$ cat config.mk
export PLATFORM = ihp-sg13g2
export DESIGN_NAME = hazard_scoreboard
export DESIGN_NICKNAME = d
export VERILOG_FILES = /design/src/rtl/hazard_scoreboard.sv
export SDC_FILE = /design/constraint.sdc
export NUM_CORES = 1
export LEC_CHECK = 0
export BUFFER_PORTS_ARGS = -buffer_cell sg13g2_buf_2
export CORE_MARGIN = 18
export CORE_UTILIZATION = 33
export CTS_BUF_LIST = sg13g2_buf_2
export DETAILED_ROUTE_END_ITERATION = 12
export GPL_ROUTABILITY_DRIVEN = 0
export PLACE_DENSITY = 0.68
export SLEW_MARGIN = 30
export SYNTH_ARGS = -nofsm -noshare
export SYNTH_HDL_FRONTEND = slang
export SYNTH_SLANG_ARGS = --single-unit
$ cat constraint.sdc
create_clock -name clk -period 1.55 [get_ports clk]
set_input_delay 0.31 -clock clk [delete_from_list [all_inputs] [get_ports clk]]
set_output_delay 0.31 -clock clk [all_outputs]
set_load 0.02 [all_outputs]
$ cat src/rtl/hazard_scoreboard.sv
// hazard_scoreboard: in-flight destination tracker, load-use stall and operand forwarding.
// Optional perf counters are compiled in when HAZARD_SCOREBOARD_PERF_EN is defined.
module hazard_scoreboard #(
  parameter int XLEN           = 64,
  parameter int REG_AW         = 5,
  parameter int PIPE_DEPTH     = 3,
  parameter int LOAD_FWD_STAGE = 1
) (
  input  logic                             clk,
  input  logic                             rst,
  input  logic                             id_valid,
  input  logic                             id_reg_write,
  input  logic                             id_is_load,
  input  logic [REG_AW-1:0]                id_rd,
  input  logic [REG_AW-1:0]                id_rs1_addr,
  input  logic [REG_AW-1:0]                id_rs2_addr,
  input  logic                             id_rs1_used,
  input  logic                             id_rs2_used,
  input  logic [XLEN-1:0]                  id_rs1_data,
  input  logic [XLEN-1:0]                  id_rs2_data,
  input  logic [PIPE_DEPTH*XLEN-1:0]       stage_data,
  input  logic                             ext_stall,
  input  logic                             flush,
  output logic                             stall,
  output logic [$clog2(PIPE_DEPTH+1)-1:0]  rs1_fwd_sel,
  output logic [$clog2(PIPE_DEPTH+1)-1:0]  rs2_fwd_sel,
  output logic [XLEN-1:0]                  rs1_val,
  output logic [XLEN-1:0]                  rs2_val
`ifdef HAZARD_SCOREBOARD_PERF_EN
  ,
  output logic [31:0]                      perf_stall_cnt,
  output logic [31:0]                      perf_fwd_cnt
`endif
);

  localparam int SEL_W = $clog2(PIPE_DEPTH+1);

  typedef struct packed {
    logic              valid;
    logic [REG_AW-1:0] rd;
    logic              is_load;
  } entry_t;

  entry_t [PIPE_DEPTH-1:0] ent_q;
  entry_t [PIPE_DEPTH-1:0] ent_d;
  entry_t                  id_ent;

  logic [SEL_W-1:0] rs1_sel;
  logic [SEL_W-1:0] rs2_sel;
  logic             rs1_early;
  logic             rs2_early;
  logic             load_hazard;

  // Scan oldest to youngest so the youngest match overwrites.
  always_comb begin
    rs1_sel   = '0;
    rs2_sel   = '0;
    rs1_early = 1'b0;
    rs2_early = 1'b0;
    for (int k = PIPE_DEPTH-1; k >= 0; k--) begin
      if (id_rs1_used && (id_rs1_addr != '0) &&
          ent_q[k].valid && (ent_q[k].rd == id_rs1_addr)) begin
        rs1_sel   = SEL_W'(k + 1);
        rs1_early = ent_q[k].is_load && (k < LOAD_FWD_STAGE);
      end
      if (id_rs2_used && (id_rs2_addr != '0) &&
          ent_q[k].valid && (ent_q[k].rd == id_rs2_addr)) begin
        rs2_sel   = SEL_W'(k + 1);
        rs2_early = ent_q[k].is_load && (k < LOAD_FWD_STAGE);
      end
    end
  end

  always_comb begin
    rs1_val = id_rs1_data;
    rs2_val = id_rs2_data;
    for (int k = 0; k < PIPE_DEPTH; k++) begin
      if (rs1_sel == SEL_W'(k + 1)) begin
        rs1_val = stage_data[k*XLEN +: XLEN];
      end
      if (rs2_sel == SEL_W'(k + 1)) begin
        rs2_val = stage_data[k*XLEN +: XLEN];
      end
    end
  end

  assign load_hazard = rs1_early | rs2_early;
  assign stall       = ext_stall | (load_hazard & ~flush);
  assign rs1_fwd_sel = rs1_sel;
  assign rs2_fwd_sel = rs2_sel;

  always_comb begin
    id_ent.valid   = id_valid & id_reg_write & (id_rd != '0);
    id_ent.rd      = id_rd;
    id_ent.is_load = id_is_load;
  end

  // A frozen pipeline holds everything; flush and load-use both inject a bubble.
  always_comb begin
    ent_d = ent_q;
    if (!ext_stall) begin
      ent_d[0] = (flush | load_hazard) ? '0 : id_ent;
      for (int i = 1; i < PIPE_DEPTH; i++) begin
        ent_d[i] = ent_q[i-1];
      end
    end
  end

  always_ff @(posedge clk or negedge rst) begin
    if (!rst) begin
      ent_q <= '0;
    end else begin
      ent_q <= ent_d;
    end
  end

`ifdef HAZARD_SCOREBOARD_PERF_EN
  logic [31:0] stall_cnt_q;
  logic [31:0] fwd_cnt_q;

  always_ff @(posedge clk or negedge rst) begin
    if (!rst) begin
      stall_cnt_q <= '0;
      fwd_cnt_q   <= '0;
    end else begin
      if (load_hazard & ~flush & ~ext_stall) begin
        stall_cnt_q <= stall_cnt_q + 32'd1;
      end
      if (~stall & ((rs1_sel != '0) | (rs2_sel != '0))) begin
        fwd_cnt_q <= fwd_cnt_q + 32'd1;
      end
    end
  end

  assign perf_stall_cnt = stall_cnt_q;
  assign perf_fwd_cnt   = fwd_cnt_q;
`endif

endmodule

==> qor.txt, run 1 <==
Initial antenna violation count = 0
Metal4 WL = 2750 um
Die extent in y = 207 um
Top flop regs = ent_q x19
Drt via density = 5.77
Synthesized area per cell = 9.95 um2
CP max stage delay = 0.19 ns
CP cell instances = buf_2, xor2_1, nor4_2, nand4_1, buf_8, buf_16, buf_16, o21ai_1, a21oi_1, o21ai_1, buf_2
Leakage = 818 nW
Internal power = 1.37 mW
Largest register FFs = 19
Clk network pwr share = 8.4%
Switching share of power = 33.7%
Antenna-violating nets left = 0
Relative slew slack = 90.4%
Most numerous cell in the Yosys netlist = o21ai_1
Pins over their fanout limit = 0
Yosys top cell area share = 23.9%
Hold slack = 0.300 ns
Tap cell count = 0
Reg clk slew, reported paths = 0.07 ns
Initial cell density of the core = 34.0%
Port buffer count = 476
Final period util = 126%
Worst Hold Class = in -> reg
Synth warnings = 1
Total Nets Final = 1967
Cell Rows = 44
Area growth syn-to-layout = 92.3%
Clock Latency Late Sink = 0.20 ns
First-pass GRT wire length = 65300 um
Vias in the first global route = 8794
Power Dens Cells = 112 mW/mm2
Hold Buf Count CTS = 0
Share of layout cells above drive strength 1 = 44.2%
Primary FF master, synth = dfrbpq_1
CP bufs+invs = 5
WL/cell = 29.4 um
Num CTS Buffers = 5
Netlist cell types = 30
Final setup vio count = 140
RSZ-0062 raised after global routing = yes
Final Skew = 0.0140 ns
Number of fill cells = 1469
Worst setup margin = -0.398 ns
Comb power frac = 54.9%
Die ar. = 0.0428 mm2
Post-synth top cells = o21ai_1 (254), inv_1 (190), nand2_1 (132)
Sequential share of power = 36.7%
Syn Nets = 1312
Total power = 2.07 mW
Metal3 routed WL = 21900 um
Core Box Area = 0.0283 mm2
Top reg by flops = ent_q
Crit path kind = in -> out
Status = finished with violations
Violated checks = setup timing
Starting DRC count in detailed routing = 525
Slowest library cell on the worst path = nor4_2
Yosys reg bits = 19
Peak supply drop = 6.19 mV
DRC viols = 0
CP delay by family, top = buffers and inverters
Switching power = 697 uW
Syn Inst Count = 968
Largest fanout on the critical path = 8
Register area = 949 um2
DP Cell Count = 1567
Number of clock sinks = 19
H-tree Lvls = 2
Fmax = 513 MHz
Max Slew Vio Count = 0
All-Layer GR Usage = 13.4%
Final cell count without fillers = 1622
Metal2 WL = 23000 um
Cell taking the most area after synthesis = o21ai_1
Diodes inserted = 0
Worst Path Arrival = 1.64 ns
Clock Path Buffers = 2
Num ports = 477
CTS tree = done
DR vias = 9353
Critical path launch point type = primary input
Cell Area, Synth = 0.00963 mm2
Gr ovfl total = 0
Number of max-cap violations = 0
CP Capture Type = output port
Largest net degree at the start of global routing = 9
Final Hold Fails = 0
Multi-input combinational cell area = 0.00666 mm2
Detailed Route WL = 47700 um
Post-DP HPWL = 39300 um
Die Wd = 207 um
Sequential share of the synthesized area = 9.67%
Final worst path period need = 1.95 ns
CTS Root Buffer Type = buf_2
Worst Tran Pin Value = 0.241 ns
1st-pass router iterations = 5
Top cells by area, synth = o21ai_1 (24%), a21oi_1 (12%), inv_1 (11%)
CP required = 1.24 ns
worst paths after layout:
check / startpoint / end / slack [ns] / cells past startpoint
max: id_rs1_addr[2] / rs1_val[9] / -0.40 / 11
min: id_rd[1] / ent_q[2] / 0.30 / 2
max reg2reg: ent_q[3] / ent_q[5] / 0.02 / 10
min reg2reg: ent_q[19] / ent_q[19] / 0.36 / 1
max in group asynchronous: rst / ent_q[18] / 0.92 / 2
min in group asynchronous: rst / ent_q[3] / 0.31 / 1
layout make-up:
cell class	instances	area share (%)
timing repair buffer	732	53.1
multi-input combinational	675	36.0
inverter	190	5.59
sequential	19	5.13
clock buffer	5	0.245
clock inverter	1	0.0294
cells by family after synthesis:
kind of cell / share of synthesized area (%)
AND/OR/NAND/NOR: 15.3
AO/OA/AOI/OAI: 44.1
buffers and inverters: 23.1
multiplexers: 3.39
XOR/XNOR: 4.37
flip-flops: 9.67
per-stage QoR:
step / setup TNS (ns) / instance area, um2 / setup WS, ns / utilization (%)
after global placement: -41.45 / 15300 / -0.392 / 54.2
after CTS: -39.42 / 17600 / -0.362 / 62.3
after global routing: -55.50 / 18500 / -0.474 / 65.3
final: -42.64 / 18500 / -0.398 / 65.3
after floorplan: -1.91 / 9640 / -0.0328 / -
after detailed placement: -45.88 / 15400 / -0.459 / 54.2
power by group through the flow:
stage	clock [mW]	combinational [mW]	sequential (mW)
floorplan	0	0.412	0.759
global placement	0	1.02	0.760
detailed placement	0	1.03	0.761
CTS	0.171	1.08	0.755
global route	0.195	1.21	0.762
finish	0.173	1.14	0.760
layout by cell type (no fill, tap or decap), types with 16 or more instances in the layout:
cell     synthesis  layout
a21oi_1        124     111
a21oi_2          3      16
a22oi_1         63      63
buf_1            7      81
buf_16           7      58
buf_2           45     500
buf_4           19      22
buf_8            6      76
inv_1          190     191
mux2_1          18      18
nand2_1        132     116
nand2_2          0      16
o21ai_1        254     254
xor2_1          24      24
what timing repair did:
item,CTS,global route
gates resized for setup,179,84
setup buffers,33,19
pin swaps,106,71
cloned,0,0
setup endpoints to repair,140,140
hold endpoints to repair,0,0
routing by layer:
metal | vias to the layer above | share of wire, % | global-route usage, %
Metal2 | 4365 | 48 | 31.8
Metal1 | 4552 | - | -
Metal4 | 4 | 5.8 | 0.645
Metal3 | 432 | 46 | 22.2
Metal5 | - | 0.057 | 0
(Power assumes the default switching activity.)
==> run 2: changes to the inputs <==
- ABC_AREA: unset -> 1
- PLACE_DENSITY: 0.68 -> unset
==> run 2 against run 1 <==
The flow still finishes with violations (setup timing). Die area increased by 30%. Final cell count grew 34%. Cell area increased by 42%. Critical endpoint is now rs2_val[17]. Largest cell class unchanged.
==> qor.txt, run 2 <==
Status = finished with violations
Violated checks = setup timing
Initial antenna violation count = 0 (unchanged)
Syn Inst Count = 1481 (+53%)
DP Cell Count = 2116 (+35%)
Crit path kind = reg -> out
Clock Path Buffers = 2 (unchanged)
Total power = 2.94 mW (+42%)
Antenna-violating nets left = 0 (unchanged)
Power Dens Cells = 112 mW/mm2 (-0.25%)
Tap cell count = 0 (unchanged)
Die ar. = 0.0558 mm2 (+30%)
Port buffer count = 476 (unchanged)
CP required = 1.24 ns (about the same)
Cell Area, Synth = 0.0132 mm2 (+37%)
Die Wd = 236 um (+14%)
Top flop regs = ent_q x19
Cell taking the most area after synthesis = nor2_1
Most frequent cells in the layout = buf_2 (407), nand3_1 (211), nor2_2 (191)
DR vias = 12905 (+38%)
Reg clk slew, reported paths = 0.06 ns (about the same)
Cell Rows = 52 (+18%)
Largest family of logic cells by synthesized area = simple AND/OR/NAND/NOR gates
Yosys reg bits = 19 (unchanged)
Fmax = 517 MHz (+0.69%)
CP Capture Type = output port
Netlist cell types = 25 (-17%)
Final cell count without fillers = 2174 (+34%)
Final setup vio count = 133 (-5.0%)
Synthesized area per cell = 8.93 um2 (-10%)
Number of max-cap violations = 0 (unchanged)
RSZ-0062 raised after global routing = yes
H-tree Lvls = 2 (unchanged)
Worst Tran Pin Value = 0.221 ns (-0.0203 ns)
Leakage = 1140 nW (+40%)
Num CTS Buffers = 5 (unchanged)
Worst setup margin = -0.384 ns (+0.0134 ns)
Setup TNS Final = -41.01 ns (+1.62 ns)
Top cells by area, synth = nor2_1 (15%), nand3_1 (14%), nor2b_1 (12%)
Final period util = 125% (-0.86 points)
Post-synth top cells = nor2_1 (280), nand2_1 (218), nand3_1 (211)
Critical path launch point type = register
All-Layer GR Usage = 13.6% (+0.24 points)
Most numerous cell in the Yosys netlist = nor2_1
Placement Setup Slack = -0.628 ns (-0.169 ns)
Starting DRC count in detailed routing = 1406 (+170%)
Pins over their fanout limit = 0 (unchanged)
Syn Nets = 1825 (+39%)
Peak supply drop = 5.63 mV (-9.1%)
DRC viols = 0 (unchanged)
Final worst path period need = 1.93 ns (-0.0134 ns)
1st-pass router iterations = 5 (unchanged)
Core Box Area = 0.0392 mm2 (+38%)
Xor/xnor share of the synthesized area = 2.63% (-1.7 points)
Post-synthesis mux area share = 0.411% (-3.0 points)
Initial cell density of the core = 33.7% (-0.26 points)
Number of clock sinks = 19 (unchanged)
WL/cell = 30.5 um (+3.6%)
Area growth syn-to-layout = 99.2%
First-pass GRT wire length = 87200 um (+34%)
Drt via density = 5.94 (+2.9%)
Share of layout cells above drive strength 1 = 56.0% (+12 points)
Largest net degree at the start of global routing = 9 (unchanged)
Num ports = 477 (unchanged)
Largest fanout on the critical path = 8 (unchanged)
Max Slew Vio Count = 0 (unchanged)
Post-DP HPWL = 51600 um (+31%)
Final Hold Fails = 0 (unchanged)
Synth warnings = 1 (unchanged)
Detailed Route WL = 66300 um (+39%)
Total Nets Final = 2519 (+28%)
Largest register FFs = 19 (unchanged)
Worst Hold Class = reg -> reg
Top reg by flops = ent_q
Primary FF master, synth = dfrbpq_1
Diodes inserted = 0 (unchanged)
Hold Buf Count CTS = 0 (unchanged)
Final Skew = 0.00469 ns (-0.00932 ns)
Vias in the first global route = 11938 (+36%)
Worst Path Arrival = 1.62 ns (-0.02 ns)
Post-synthesis compound-gate area fraction = 10.0% (-34 points)
Most common cell after layout, fill and taps aside = buf_2
Gr ovfl total = 0 (unchanged)
CTS Root Buffer Type = buf_2
Number of fill cells = 1891 (+29%)
CTS tree = done
Yosys top cell area share = 15.4% (-8.6 points)
Sequential share of the synthesized area = 7.04% (-2.6 points)
Simple-gate share of the synthesized area = 64.0% (+49 points)
Clock Latency Late Sink = 0.19 ns (about the same)
Die extent in y = 236 um (+14%)
Relative slew slack = 91.2% (+0.81 points)
run 2: changes by cell type in the layout (fill, tap and decap cells not counted), moves of 60 or more:
cell	delta
nor2b_1	+62
buf_2	-93
nor2_2	+188
nor2b_2	+114
o21ai_1	-243
buf_1	+60
nand4_1	+77
a22oi_1	-63
buf_8	+113
nand3_1	+211
nor2_1	+87
nand2_2	+120
run 2: routing by layer:
metal   global-route usage [%]  routed length, um
Metal5                       0                233
Metal4                   0.892               5580
Metal3                    21.9              28500
Metal2                    32.9              31900
run 2: timing repair:
item,CTS,global route
gates resized for setup,418,340
endpoints found under the setup margin,140,140
pin swaps,109,162
setup buffers,36,23
run 2: logic make-up after synthesis:
kind of cell	after synthesis
buf+inv	281
mux	3
compound gates	146
flops	19
simple gates	1008
xor+xnor	24
run 2: worst paths after layout:
kind / from / end / slack, ns / depth (start not counted)
max: ent_q[4] / rs2_val[17] / -0.38 / 14
min: ent_q[0] / ent_q[0] / 0.31 / 2
max reg2reg: ent_q[4] / ent_q[2] / 0.12 / 13
min reg2reg: ent_q[0] / ent_q[0] / 0.31 / 2
max in group asynchronous: rst / ent_q[13] / 0.92 / 2
min in group asynchronous: rst / ent_q[1] / 0.34 / 1
run 2: through the flow:
step / util, % / hold slack (ns) / cell area [um2]
after floorplan: - / 0.273 / 13900
after detailed placement: 51.3 / 0.289 / 20100
after CTS: 60.4 / 0.305 / 23700
after global placement: 51.3 / 0.285 / 20100
after global routing: 67.1 / 0.325 / 26400
final: 67.1 / 0.307 / 26400
run 2: worst max-delay path, cell delays in order, from the launching register on:
cell and delay, ns:
dfrbpq_2 0.22, buf_2 0.09, nand2_2 0.03, nand3_1 0.08, nor2_2 0.12, buf_2 0.11
nand2_2 0.04, nor2b_2 0.12, buf_8 0.15, buf_8 0.09, a21oi_1 0.03, nor2b_1 0.09
nor2_2 0.08, nor2b_2 0.09, buf_8 0.10
run 2: report_power, final:
part / internal [mW] / switching, mW
Combinational: 1.05 / 0.951
Sequential: 0.726 / 0.0409
Clock: 0.0661 / 0.101
run 2: final cells by class:
class	instances	area [um2]	area share, %
Clock buffer	5	45.4	0.172
Clock inverter	1	5.44	0.0207
Inverter	147	844	3.20
Multi-Input combinational cell	1181	12100	46.1
Sequential cell	19	958	3.64
Timing Repair Buffer	821	12400	46.9
